--- src/rtl/musa_pkg.sv ---
// Shared constants for the multiply/divide responder: R-type func codes
// handled outside the combinational alu, and the muldiv FSM state encoding.
package musa_pkg;

    localparam logic [5:0] FUNC_MTHI  = 6'h11;
    localparam logic [5:0] FUNC_MTLO  = 6'h13;
    localparam logic [5:0] FUNC_MULT  = 6'h18;
    localparam logic [5:0] FUNC_MULTU = 6'h19;
    localparam logic [5:0] FUNC_DIV   = 6'h1A;
    localparam logic [5:0] FUNC_DIVU  = 6'h1B;

    typedef enum logic [2:0] {
        S_IDLE = 3'd0,
        S_MUL  = 3'd1,
        S_DIV  = 3'd2,
        S_FIX  = 3'd3,
        S_DONE = 3'd4
    } state_e;

endpackage

--- src/rtl/muldiv_iter.sv ---
// One iteration of the magnitude datapath.
//   div_mode_i=0: shift-add multiply step. acc = {partial_hi, multiplier}; the
//                 addend is added into the upper half when acc[0] is set, then
//                 the whole accumulator shifts right by one.
//   div_mode_i=1: restoring divide step. acc = {remainder, dividend/quotient};
//                 shift left by one, subtract the divisor when it fits and shift
//                 the resulting quotient bit into the bottom.
module muldiv_iter #(
    parameter int WIDTH = 32
) (
    input  logic [2*WIDTH-1:0] acc_i,
    input  logic [WIDTH-1:0]   opnd_i,
    input  logic               div_mode_i,
    output logic [2*WIDTH-1:0] acc_o
);

    logic [WIDTH:0]   sum;
    logic [WIDTH:0]   rem_sh;
    logic [WIDTH-1:0] diff;
    logic             fits;

    // Next accumulator for either mode; the divide difference is taken modulo
    // 2^WIDTH because when it fits the true result is always below the divisor.
    always_comb begin
        sum    = {1'b0, acc_i[2*WIDTH-1:WIDTH]} + (acc_i[0] ? {1'b0, opnd_i} : '0);
        rem_sh = acc_i[2*WIDTH-1:WIDTH-1];
        fits   = (rem_sh >= {1'b0, opnd_i});
        diff   = rem_sh[WIDTH-1:0] - opnd_i;
        acc_o  = {sum, acc_i[WIDTH-1:1]};
        if (div_mode_i) begin
            if (fits) begin
                acc_o = {diff, acc_i[WIDTH-2:0], 1'b1};
            end else begin
                acc_o = {rem_sh[WIDTH-1:0], acc_i[WIDTH-2:0], 1'b0};
            end
        end
    end

endmodule

--- src/rtl/muldiv_unit.sv ---
// Multi-cycle multiply/divide responder owning the HI/LO registers.
// Operands are reduced to magnitudes on accept, iterated one bit per cycle,
// and sign-corrected in FIX before HI/LO are written on entry to DONE.
// Build option: MULDIV_FAST_MUL_EN -- MULT/MULTU use a single-cycle
// WIDTHxWIDTH multiplier and go straight from IDLE to DONE.
module muldiv_unit
    import musa_pkg::*;
#(
    parameter int WIDTH = 32,
    parameter int CNT_W = 6
) (
    input  logic             clock,
    input  logic             reset,
    input  logic             start,
    input  logic [5:0]       func,
    input  logic [WIDTH-1:0] data_a,
    input  logic [WIDTH-1:0] data_b,
    output logic             busy,
    output logic             done,
    output logic             div_by_zero,
    output logic [WIDTH-1:0] hi,
    output logic [WIDTH-1:0] lo
);

    localparam logic [CNT_W-1:0] LAST = CNT_W'(WIDTH - 1);

    state_e             state_q;
    logic [CNT_W-1:0]   cnt_q;
    logic [2*WIDTH-1:0] acc_q;
    logic [2*WIDTH-1:0] acc_d;
    logic [WIDTH-1:0]   opnd_q;
    logic [5:0]         func_q;
    logic               neg_res_q, neg_rem_q;
    logic               busy_q, done_q, dbz_q;
    logic [WIDTH-1:0]   hi_q, lo_q;

    logic               is_mul, is_div, is_signed, sign_a, sign_b;
    logic [WIDTH-1:0]   abs_a, abs_b;
    logic [2*WIDTH-1:0] prod_fix;
    logic [WIDTH-1:0]   quo_fix, rem_fix;

    muldiv_iter #(.WIDTH(WIDTH)) u_iter (
        .acc_i      (acc_q),
        .opnd_i     (opnd_q),
        .div_mode_i (state_q == S_DIV),
        .acc_o      (acc_d)
    );

    // Decode the incoming request and form operand magnitudes.
    always_comb begin
        is_mul    = (func == FUNC_MULT) || (func == FUNC_MULTU);
        is_div    = (func == FUNC_DIV)  || (func == FUNC_DIVU);
        is_signed = (func == FUNC_MULT) || (func == FUNC_DIV);
        sign_a    = is_signed & data_a[WIDTH-1];
        sign_b    = is_signed & data_b[WIDTH-1];
        abs_a     = sign_a ? -data_a : data_a;
        abs_b     = sign_b ? -data_b : data_b;
    end

    // Sign correction of the finished magnitude result.
    always_comb begin
        prod_fix = neg_res_q ? -acc_q : acc_q;
        quo_fix  = neg_res_q ? -acc_q[WIDTH-1:0] : acc_q[WIDTH-1:0];
        rem_fix  = neg_rem_q ? -acc_q[2*WIDTH-1:WIDTH] : acc_q[2*WIDTH-1:WIDTH];
    end

`ifdef MULDIV_FAST_MUL_EN
    logic [2*WIDTH-1:0] fast_mag, fast_prod;

    // Single-cycle magnitude product, sign applied immediately.
    always_comb begin
        fast_mag  = {{WIDTH{1'b0}}, abs_a} * {{WIDTH{1'b0}}, abs_b};
        fast_prod = (sign_a ^ sign_b) ? -fast_mag : fast_mag;
    end
`endif

    // Sequencing FSM with registered busy/done/div_by_zero and HI/LO.
    always_ff @(posedge clock or negedge reset) begin
        if (!reset) begin
            state_q   <= S_IDLE;
            cnt_q     <= '0;
            acc_q     <= '0;
            opnd_q    <= '0;
            func_q    <= '0;
            neg_res_q <= 1'b0;
            neg_rem_q <= 1'b0;
            busy_q    <= 1'b0;
            done_q    <= 1'b0;
            dbz_q     <= 1'b0;
            hi_q      <= '0;
            lo_q      <= '0;
        end else begin
            done_q <= 1'b0;
            dbz_q  <= 1'b0;
            case (state_q)
                S_IDLE: begin
                    if (start) begin
                        func_q    <= func;
                        neg_res_q <= sign_a ^ sign_b;
                        neg_rem_q <= sign_a;
                        cnt_q     <= '0;
                        if (is_mul) begin
`ifdef MULDIV_FAST_MUL_EN
                            {hi_q, lo_q} <= fast_prod;
                            state_q      <= S_DONE;
                            done_q       <= 1'b1;
`else
                            acc_q   <= {{WIDTH{1'b0}}, abs_b};
                            opnd_q  <= abs_a;
                            state_q <= S_MUL;
                            busy_q  <= 1'b1;
`endif
                        end else if (is_div) begin
                            if (data_b == '0) begin
                                state_q <= S_DONE;
                                done_q  <= 1'b1;
                                dbz_q   <= 1'b1;
                            end else begin
                                acc_q   <= {{WIDTH{1'b0}}, abs_a};
                                opnd_q  <= abs_b;
                                state_q <= S_DIV;
                                busy_q  <= 1'b1;
                            end
                        end else if (func == FUNC_MTHI) begin
                            hi_q    <= data_a;
                            state_q <= S_DONE;
                            done_q  <= 1'b1;
                        end else if (func == FUNC_MTLO) begin
                            lo_q    <= data_a;
                            state_q <= S_DONE;
                            done_q  <= 1'b1;
                        end
                    end
                end
                S_MUL, S_DIV: begin
                    acc_q <= acc_d;
                    cnt_q <= cnt_q + 1'b1;
                    if (cnt_q == LAST) begin
                        state_q <= S_FIX;
                    end
                end
                S_FIX: begin
                    if ((func_q == FUNC_MULT) || (func_q == FUNC_MULTU)) begin
                        {hi_q, lo_q} <= prod_fix;
                    end else begin
                        hi_q <= rem_fix;
                        lo_q <= quo_fix;
                    end
                    state_q <= S_DONE;
                    busy_q  <= 1'b0;
                    done_q  <= 1'b1;
                end
                S_DONE: begin
                    state_q <= S_IDLE;
                end
                default: begin
                    state_q <= S_IDLE;
                    busy_q  <= 1'b0;
                end
            endcase
        end
    end

    assign busy        = busy_q;
    assign done        = done_q;
    assign div_by_zero = dbz_q;
    assign hi          = hi_q;
    assign lo          = lo_q;

endmodule

--- config.mk ---
export PLATFORM = ihp-sg13g2
export DESIGN_NAME = muldiv_unit
export DESIGN_NICKNAME = d
export VERILOG_FILES = /design/src/rtl/musa_pkg.sv /design/src/rtl/muldiv_iter.sv /design/src/rtl/muldiv_unit.sv
export SDC_FILE = /design/constraint.sdc
export NUM_CORES = 1
export LEC_CHECK = 0
export BUFFER_PORTS_ARGS = -buffer_cell sg13g2_buf_4
export CORE_MARGIN = 18
export CORE_UTILIZATION = 44
export CTS_BUF_LIST = sg13g2_buf_8 sg13g2_buf_16
export CTS_CLUSTER_SIZE = 6
export DETAILED_ROUTE_END_ITERATION = 7
export GPL_ROUTABILITY_DRIVEN = 0
export GPL_TIMING_DRIVEN = 0
export HOLD_SLACK_MARGIN = 0.1
export PLACE_DENSITY_LB_ADDON = 0.3
export SLEW_MARGIN = 5
export SYNTH_ARGS = -nofsm -noshare
export SYNTH_HDL_FRONTEND = slang
export SYNTH_SLANG_ARGS = --single-unit
--- constraint.sdc ---
create_clock -name clock -period 7.1 [get_ports clock]
set_input_delay 0.355 -clock clock [delete_from_list [all_inputs] [get_ports clock]]
set_output_delay 0.355 -clock clock [all_outputs]
set_load 0.01 [all_outputs]
==> summary.md, run 1 <==
| Metric | Value |
|---|---|
| Rows | `68` |
| Hold Path Depth | `3` |
| Drt first-iter violations | `1785` |
| Vias per cell | `6.99` |
| Clk pin slew, worst setup/hold paths | `0.03 ns` |
| Max-cap violations | `0` |
| Pre-CTS WS | `3.06 ns` |
| Unrepaired setup endpoints after global routing | `no` |
| Crit end category | `flop` |
| R2R Path End | `acc_q[59]` |
| TritonCTS clock tree | `done` |
| Fin crit share | `56.5%` |
| Leakage power | `2210 nW` |
| Tap Count | `0` |
| Initial core utilization | `44.7%` |
| Top_reg_cell synth | `dfrbpq_1` |
| CTS sink cnt | `179` |
| Clk root buf | `buf_8` |
| Worst Hold Path EP | `func_q[4]` |
| GRT Residual Overflow | `0` |
| Layout cell share with drive strength beyond 1 | `8.36%` |
| Core area | `66900 sq um` |
| Final Util | `51.4%` |
| GRT Max-Usage Layer | `Metal2` |
| Final antenna diode count | `0` |
| CP required | `7.36 ns` |
| Hold_buf cts | `0` |
| Dpl cell area | `32800 sq um` |
| Worst Tran Pin Value | `0.425 ns` |
| Crit path from | `acc_q[0]` |
| Setup TNS | `0 ns` |
| Setup slack, reg-to-reg | `3.09 ns` |
| Grt Metal4 use | `3.08%` |
| Worst skew pair latency | `0.39 ns` |
| Worst Setup Path Type | `flop to flop` |
| Worst slew margin | `83.0%` |
| Vias in the first global route | `17890` |
| Final worst setup slack | `3.09 ns` |
| Post-DRT Antenna Nets | `0` |
| CTS H-tree depth | `5` |
| Hold path start | `func[4]` |
| Die Footprint | `88000 sq um` |
| PD cells | `169 nW/um^2` |
| DRC Markers | `0` |
| Synth Area per Inst | `12.7 sq um` |
| Final setup viols | `0` |
| Metal3 global-route usage | `21.6%` |
| Seq/Total Area, Yosys | `29.4%` |
| Setup Buffers After CTS | `0` |
| Fill count | `3999` |
| First-pass GRT wire length | `139000 um` |
| Synthesis-to-finish area growth | `15.0%` |
| Max Slew Vio Count | `0` |
| Routed vias | `18896` |
| #FFs+latches synth | `179` |
| Total GRT Usage | `14.0%` |
| Wire per inst | `35.8 um` |
| Hold WC Path Type | `input pin to flop` |
| DP Wirelength | `79900 um` |
| Die width | `297 um` |
| R2R depth | `18` |
| Fin crit period | `4.01 ns` |
| Post-Syn Nets | `2422` |
| Netlist cell types | `38` |
| Reg-to-Reg Start | `acc_q[0]` |
| Die H | `297 um` |
| Run status | `finished, violations left` |
| Final #Nets | `2764` |
| Clock Tree Buf Depth | `3` |
| Final Hold Viols | `0` |
| Post-Syn Instances | `2349` |
| Yosys warns | `1` |
| Synthesized area | `29900 sq um` |
| Skew final | `0.0120 ns` |
| Peak VDD IR | `3.73 mV` |
| Ports | `140` |
| Initial antenna violation count | `0` |
| Pin count of the biggest net entering global routing | `17` |
| CTS Buf Count | `49` |
| Drt pass-1 iters | `5` |
| Fin area | `34400 sq um` |
| Pins over their fanout limit | `1` |
| GR Util Metal2 | `32.8%` |
| Critical-path maximum fanout | `8` |
| Achievable Freq | `249 MHz` |
| Post-cts resize count | `0` |
| Worst setup SP type | `flop` |
| Failing checks | `fanout limit` |
| Hold slack | `0.170 ns` |
| IO Port Bufs | `110` |
| Final WL | `96900 um` |
| CP arrival | `4.27 ns` |
final cells by class:
class                           count  area, sq um  share of cell area [%]
Clock inverter                     13         70.8                   0.206
Inverter                           87          475                    1.38
Timing Repair Buffer              291         2910                    8.47
Buffer                            320         2550                    7.41
Sequential cell                   179         8770                    25.5
Multi-Input combinational cell   1763        18100                    52.6
Clock buffer                       49         1500                    4.38
kinds of logic after synthesis:
| kind of cell | Yosys count | share of synthesized area, % |
|---|---|---|
| simple gates | 855 | 24.9 |
| buf+inv | 407 | 10.1 |
| mux | 85 | 5.16 |
| compound gates | 601 | 19.7 |
| flops | 179 | 29.4 |
| xor+xnor | 222 | 10.8 |
synthesized netlist by cell type, drive strengths merged, types with 8 or more instances:
library cell | n | area (sq um)
a21o | 27 | 347
a21oi | 168 | 1530
a221oi | 37 | 537
a22oi | 73 | 792
and2 | 39 | 354
and3 | 19 | 241
buf | 320 | 2550
dfrbpq | 179 | 8770
inv | 87 | 475
mux2 | 85 | 1540
nand2 | 241 | 1750
nand2b | 69 | 631
nand3 | 58 | 526
nand3b | 12 | 152
nand4 | 38 | 414
nor2 | 203 | 1480
nor2b | 44 | 399
nor3 | 53 | 488
nor4 | 29 | 414
o21ai | 296 | 2690
or2 | 25 | 227
or3 | 8 | 102
or4 | 11 | 160
xnor2 | 165 | 2400
xor2 | 57 | 827
how the worst max path moves through the flow:
stage	endpoint	slack [ns]	cells past startpoint
2_1_floorplan	acc_q[9]	4.45	18
5_1_grt	acc_q[59]	2.99	18
3_5_place_dp	acc_q[14]	3.06	20
4_1_cts	acc_q[59]	3.24	18
3_3_place_gp	acc_q[16]	3.70	18
6_report	acc_q[59]	3.09	18
metal layers:
layer | wire length [um] | share of wire (%)
Metal5 | 559 | 0.58
Metal4 | 12200 | 13
Metal2 | 42500 | 44
Metal3 | 41600 | 43
registers in the layout (all words and copies together), names as in the netlist:
| register | cells |
|---|---|
| div_by_zero | 1 |
| hi | 32 |
| neg_res_q | 1 |
| opnd_q | 32 |
| done | 1 |
| neg_rem_q | 1 |
| func_q | 5 |
| cnt_q | 6 |
| busy | 1 |
| acc_q | 64 |
| lo | 32 |
| state_q | 3 |
critical path, stage by stage, from the launching register on:
cell      delay (ns)
dfrbpq_1        0.18
buf_4           0.12
buf_2           0.11
buf_1           0.20
buf_2           0.16
buf_1           0.22
buf_2           0.18
buf_1           0.22
buf_1           0.19
buf_1           0.21
buf_1           0.23
buf_1           0.29
buf_1           0.22
buf_1           0.28
buf_1           0.24
buf_1           0.35
nand3b_1        0.22
a221oi_1        0.18
o21ai_1         0.08
where the power goes:
part	switching [mW]	internal, mW
logic	1.74	1.11
registers	0.0965	1.82
clock network	0.372	0.676
total	2.21	3.61
placed cells by master (no fill, tap or decap), types with 68 or more instances in the layout:
master / instances
a21oi_1: 166
a22oi_1: 73
buf_1: 453
buf_4: 122
dfrbpq_1: 179
inv_1: 99
mux2_1: 85
nand2_1: 240
nand2b_1: 68
nor2_1: 202
o21ai_1: 296
xnor2_1: 165
through the flow:
| stage | power, mW | instances |
|---|---|---|
| after floorplan | 3.76 | 2349 |
| after global placement | 4.51 | 2459 |
| after detailed placement | 4.69 | 2640 |
| after CTS | 5.74 | 2702 |
| after global routing | 6.10 | 2702 |
| final | 5.82 | 2702 |
(Power assumes the default switching activity.)
==> run 2, diff against run 1 <==
ABC_AREA = 1   (was unset)
clock period = 3.75 ns   (was 7.1 ns; I/O delays follow)
==> run 2 against run 1 <==
  * The run ends with fanout limit, setup timing unresolved
  * Sequential cell count stayed put
  * Routed wire length is 6.6% lower
  * Setup slack worse by 3.3 ns
  * Cell area is 0.52% higher
  * Count of clock-buffer cells in the layout stayed put
  * Clock skew is 0.00081 ns higher
  * Synthesized cell count is 3.1% lower
  * Core utilization is 5.6 points higher
  * Critical path depth is 34 higher
  * Sequential power is 120% higher
  * Critical endpoint is now opnd_q[6]
  * Highest routed layer unchanged
==> summary.md, run 2 <==
| Metric | Value |
|---|---|
| Tap Count | `0` |
| GR Util Metal2 | `32.0%` |
| Layout cell share with drive strength beyond 1 | `15.8%` |
| TritonCTS clock tree | `done` |
| Worst slew margin | `85.1%` |
| Slowest cell delay on critical path | `0.14 ns` |
| Run status | `finished, violations left` |
| Worst Tran Pin Value | `0.373 ns` |
| Total power | `14.9 mW` |
| Die H | `283 um` |
| Hold WC Path Type | `input pin to flop` |
| Failing checks | `fanout limit, setup timing` |
| Post-synthesis simple-gate area fraction | `30.8%` |
| Final WL | `90500 um` |
| Die Footprint | `80100 sq um` |
| Cell mode on critical path | `nor2_2` |
| First-pass GRT wire length | `127000 um` |
| DRC Markers | `0` |
| DP Wirelength | `71400 um` |
| Post-DRT Antenna Nets | `0` |
| Final setup viols | `85` |
| Ports | `140` |
| Die width | `283 um` |
| Routed vias | `18474` |
| Total GRT Usage | `14.1%` |
| Final Hold Viols | `0` |
| Vias per cell | `6.71` |
| Achievable Freq | `255 MHz` |
| Commonest cells in the netlist | `402 x nand2_1, 249 x inv_1, 236 x o21ai_1` |
| Leakage power | `1870 nW` |
| Drt first-iter violations | `1845` |
| Worst setup SP type | `input pin` |
| Setup TNS | `-6.44 ns` |
| Hold path start | `data_a[30]` |
| Wire per inst | `32.9 um` |
| CTS Buf Count | `49` |
| Skew final | `0.0128 ns` |
| Post-synthesis mux area share | `0.203%` |
| Rows | `65` |
| GRT Residual Overflow | `0` |
| CTS sink cnt | `179` |
| GRT Max-Usage Layer | `Metal2` |
| Vias in the first global route | `16627` |
| Netlist cell types | `31` |
| Core area | `60600 sq um` |
| Worst skew pair latency | `0.38 ns` |
| Drt pass-1 iters | `5` |
| Critical-path maximum fanout | `8` |
| Top cells by area, synth | `dfrbpq_1 33%, nand2_1 11%, o21ai_1 8.0%` |
| Clk pin slew, worst setup/hold paths | `0.03 ns` |
| Most common cell after layout, fill and taps aside | `nand2_1` |
| Synth Area per Inst | `11.8 sq um` |
| Hold slack | `0.153 ns` |
| IO Port Bufs | `137` |
| Largest register FFs | `64` |
| Pins over their fanout limit | `1` |
| Unrepaired setup endpoints after global routing | `yes` |
| CP max-delay cell | `or2_1` |
| CTS H-tree depth | `5` |
| Grt Metal4 use | `1.22%` |
| Fin crit share | `105%` |
| Initial antenna violation count | `0` |
| Reg-to-Reg Start | `acc_q[1]` |
| Post-Syn Instances | `2277` |
| Crit path from | `data_b[0]` |
| Largest area contributor in the netlist | `dfrbpq_1` |
| Clock Tree Buf Depth | `3` |
| Crit end category | `flop` |
| Metal3 global-route usage | `23.6%` |
| Top_reg_cell synth | `dfrbpq_1` |
| Final antenna diode count | `0` |
| Top cell type's share of synthesized area | `32.6%` |
| Final worst setup slack | `-0.177 ns` |
| Clk root buf | `buf_8` |
| Synthesis-to-finish area growth | `28.6%` |
| Max-cap violations | `0` |
| Synthesized area | `26900 sq um` |
| Worst Setup Path Type | `input pin to flop` |
| Most common cell in the synthesized netlist | `nand2_1` |
| Largest family of logic cells by synthesized area | `simple AND/OR/NAND/NOR gates` |
| Yosys warns | `1` |
| Initial core utilization | `44.3%` |
| XOR/XNOR Fraction of Synth Area | `6.32%` |
| CP required | `3.98 ns` |
| PD cells | `431 nW/um^2` |
| Peak VDD IR | `9.14 mV` |
| Biggest register | `acc_q` |
| Most frequent cells in the layout | `351 x nand2_1, 347 x buf_1, 249 x inv_1` |
| CP arrival | `4.16 ns` |
| Final #Nets | `2814` |
| Compound-Gate Fraction of Synth Area | `19.2%` |
| Pin count of the biggest net entering global routing | `17` |
| Post-Syn Nets | `2350` |
| Seq/Total Area, Yosys | `32.6%` |
| Max Slew Vio Count | `0` |
| Fin crit period | `3.93 ns` |
| #FFs+latches synth | `179` |
[run 2: cell count changes after synthesis, sizes merged, moves of 77 or more]
cell | before | now
buf | 320 | 171
inv | 87 | 257
mux2 | 85 | 3
nand2 | 241 | 416
nand3 | 58 | 151
xnor2 | 165 | 88
[run 2: per-layer routing]
metal	vias up	wire (um)
Metal1	8495	-
Metal2	8567	39000
Metal3	1281	40600
Metal4	131	9430
Metal5	-	1420
[run 2: layout make-up]
class | instances | area (sq um)
flip-flops and latches | 179 | 8780
clock buffers | 49 | 1500
inverters | 257 | 1470
plain buffers | 163 | 1790
clock inverters | 13 | 70.8
fillers | 3406 | 26100
repair buffers | 421 | 5370
multi-input cells | 1670 | 15600
[run 2: per-stage QoR]
step | area (sq um) | worst slack, ns | util [%] | std cells
global route | 34500 | -0.318 | 57.0 | 2752
finish | 34500 | -0.177 | 57.0 | 2752
global placement | 28900 | -0.435 | 47.6 | 2414
detailed placement | 29800 | -0.959 | 49.2 | 2549
floorplan | 26900 | 0.456 | - | 2277
CTS | 32100 | 0.00216 | 52.9 | 2676
[run 2: worst max-delay path, delay by kind of cell]
family / cells / cell delay (ns)
and+or+nand+nor: 33 / 2.68
AOI/OAI and AO/OA: 1 / 0.13
buffers and inverters: 18 / 1.12
[run 2: power breakdown]
group	internal, mW	switching [mW]
combinational	3.61	4.99
sequential	3.93	0.366
clock	1.28	0.699
[run 2: cell families (layout without fill, tap and decap cells)]
family / Yosys count / in the layout
multiplexers: 3 / 3
buffers and inverters: 428 / 903
AO/OA/AOI/OAI: 536 / 536
XOR/XNOR: 117 / 117
AND/OR/NAND/NOR: 1014 / 1014
flip-flops: 179 / 179
[run 2: timing repair]
action	in CTS	in global routing
setup endpoints to repair	116	127
pin swaps	20	75
endpoints found under the hold margin	10	0
setup buffers	58	96
resized for setup	39	241
hold buffers	8	0
[run 2: worst paths after layout]
check                              to  slack [ns]  depth (start not counted)
setup reg to reg               hi[31]       -0.08                         44
hold reg to reg                 lo[0]        0.30                          2
min in group asynchronous  opnd_q[23]        0.40                          3
max in group asynchronous   func_q[1]        2.54                          6
hold / removal                 hi[30]        0.15                          5
setup / recovery            opnd_q[6]       -0.18                         52
==> run 3, diff against run 2 <==
PLACE_DENSITY_LB_ADDON = unset   (was 0.3)
==> run 3 against run 2 <==
  * The flow still finishes with violations (fanout limit, setup timing)
  * Via count decreased by 0.14%
  * Register-to-register slack got worse by 0.04 ns
  * Count of clock-buffer cells in the layout unchanged
  * Core utilization increased by 0.87 points
  * Non-clock buffer count increased by 70
  * Routed wire length increased by 1.5%
  * Sequential share of layout area decreased by 0.38 points
  * Sequential cell count unchanged
  * Largest cell class unchanged
==> summary.md, run 3 (synthesis results as in run 2) <==
| Metric | Value |
|---|---|
| Area of the multi-input gates | `15500 sq um` |
| Max-cap violations | `0` |
| Crit end category | `flop` |
| CP arrival | `4.12 ns` |
| Skew final | `0.0173 ns` |
| Sw power | `6.01 mW` |
| CP required | `4.00 ns` |
| Final antenna diode count | `0` |
| Die H | `283 um` |
| R2R depth | `45` |
| Ports | `140` |
| Worst skew pair latency | `0.39 ns` |
| Clock power frac | `13.3%` |
| CTS H-tree depth | `5` |
| Worst slew margin | `83.8%` |
| CTS Buf Count | `49` |
| Final WL | `91900 um` |
| GR Util Metal2 | `32.8%` |
| CP max-delay cell | `nor4_2` |
| DP Wirelength | `72600 um` |
| First-pass GRT wire length | `130000 um` |
| Total GRT Usage | `14.5%` |
| Wire per inst | `32.6 um` |
| PD cells | `424 nW/um^2` |
| Post-DRT Antenna Nets | `0` |
| Fill count | `3439` |
| Worst setup SP type | `flop` |
| Achievable Freq | `258 MHz` |
| Initial antenna violation count | `0` |
| Failing checks | `fanout limit, setup timing` |
| Worst Setup Path Type | `flop to flop` |
| Synthesis-to-finish area growth | `30.5%` |
| Max Slew Vio Count | `0` |
| Int Pwr | `8.87 mW` |
| Die width | `283 um` |
| Combinational share of power | `57.9%` |
| Pin count of the biggest net entering global routing | `17` |
| Final setup viols | `30` |
| IO Port Bufs | `137` |
| Unrepaired setup endpoints after global routing | `yes` |
| GRT Max-Usage Layer | `Metal2` |
| GRT Residual Overflow | `0` |
| Clock Tree Buf Depth | `3` |
| Tap Count | `0` |
| Cell mode on critical path | `nor2_2` |
| Routed vias | `18448` |
| Biggest register | `acc_q` |
| Setup TNS | `-1.24 ns` |
| Drt first-iter violations | `1772` |
| CTS sink cnt | `179` |
| Most frequent cells in the layout | `406 x buf_1, 369 x nand2_1, 245 x inv_1` |
| Vias per cell | `6.54` |
| Pins over their fanout limit | `1` |
| Hold WC Path Type | `input pin to flop` |
| DRC Markers | `0` |
| Metal3 global-route usage | `24.5%` |
| Reg area | `8780 sq um` |
| Fin crit period | `3.87 ns` |
| Run status | `finished, violations left` |
| Final #Nets | `2884` |
| Initial core utilization | `44.3%` |
| Final Hold Viols | `0` |
| Clk root buf | `buf_8` |
| Largest register FFs | `64` |
| Drt pass-1 iters | `5` |
| Setup slack, reg-to-reg | `-0.12 ns` |
| Clk pin slew, worst setup/hold paths | `0.03 ns` |
| Core area | `60600 sq um` |
| Reg-to-Reg Start | `acc_q[1]` |
| Critical-path maximum fanout | `7` |
| R2R Path End | `hi[29]` |
| Worst Tran Pin Value | `0.406 ns` |
| Peak VDD IR | `12.0 mV` |
| Layout cell share with drive strength beyond 1 | `15.2%` |
| Crit path from | `acc_q[1]` |
| Flop pwr share | `28.9%` |
| Most common cell after layout, fill and taps aside | `buf_1` |
| Rows | `65` |
| Die Footprint | `80100 sq um` |
| Vias in the first global route | `16925` |
| Final Util | `57.9%` |
| Slowest cell delay on critical path | `0.24 ns` |
| TritonCTS clock tree | `done` |
| Switching Fraction | `40.4%` |
| Fin crit share | `103%` |
| Leakage power | `1830 nW` |
| Grt Metal4 use | `1.36%` |
| Final worst setup slack | `-0.124 ns` |
| Worst Setup EP | `hi[29]` |
run 3: worst min-delay path by stage:
| stage | from | endpoint | depth (start not counted) |
|---|---|---|---|
| 2_1_floorplan | cnt_q[5] | cnt_q[5] | 2 |
| 3_3_place_gp | neg_rem_q | neg_rem_q | 2 |
| 3_5_place_dp | lo[3] | lo[3] | 2 |
| 4_1_cts | data_b[29] | opnd_q[29] | 4 |
| 5_1_grt | data_a[22] | lo[22] | 5 |
| 6_report | data_a[22] | lo[22] | 5 |
run 3: final cells by class:
type / instances / area share (%)
buffer: 162 / 5.01
sequential: 179 / 25.0
multi-input combinational: 1670 / 44.2
clock inverter: 13 / 0.202
inverter: 257 / 4.21
clock buffer: 49 / 4.29
timing repair buffer: 492 / 17.1
run 3: what timing repair did:
item	CTS	global route
gates cloned	0	0
resized for setup	40	234
hold buffers	11	0
pin swaps	22	79
endpoints found under the hold margin	13	0
setup endpoints to repair	119	128
setup buffers	137	114
run 3: worst max-delay path, delay by kind of cell, from the launching register on:
kind	cells	cell delay (ns)
and+or+nand+nor	35	2.79
buffers and inverters	9	0.60
DFF	1	0.19
AOI/OAI and AO/OA	1	0.11
run 3: power groups by stage:
stage | sequential, mW | clock, mW | combinational (mW)
2_1_floorplan | 4.22 | 0 | 4.57
3_3_place_gp | 4.27 | 0 | 6.67
3_5_place_dp | 4.28 | 0 | 7.10
4_1_cts | 4.26 | 1.96 | 7.24
5_1_grt | 4.36 | 2.06 | 9.30
6_report | 4.30 | 1.97 | 8.61
run 3: metrics by stage:
| step | instance area [sq um] | instances | hold slack [ns] | total power, mW | setup slack [ns] |
|---|---|---|---|---|---|
| 4_1_cts | 32700 | 2758 | 0.111 | 13.5 | -0.0835 |
| 3_5_place_dp | 29800 | 2550 | 0.285 | 11.4 | -0.920 |
| 2_1_floorplan | 26900 | 2277 | 0.268 | 8.79 | 0.456 |
| 6_report | 35100 | 2822 | 0.137 | 14.9 | -0.124 |
| 3_3_place_gp | 28900 | 2414 | 0.279 | 10.9 | -0.446 |
| 5_1_grt | 35100 | 2822 | 0.129 | 15.7 | -0.383 |
run 3: routing by layer:
metal   vias up  share of wire (%)  wire (um)
Metal5        -                1.1        973
Metal4       76                 10       9320
Metal3     1245                 46      42000
Metal2     8478                 43      39500
Metal1     8649                  -          -
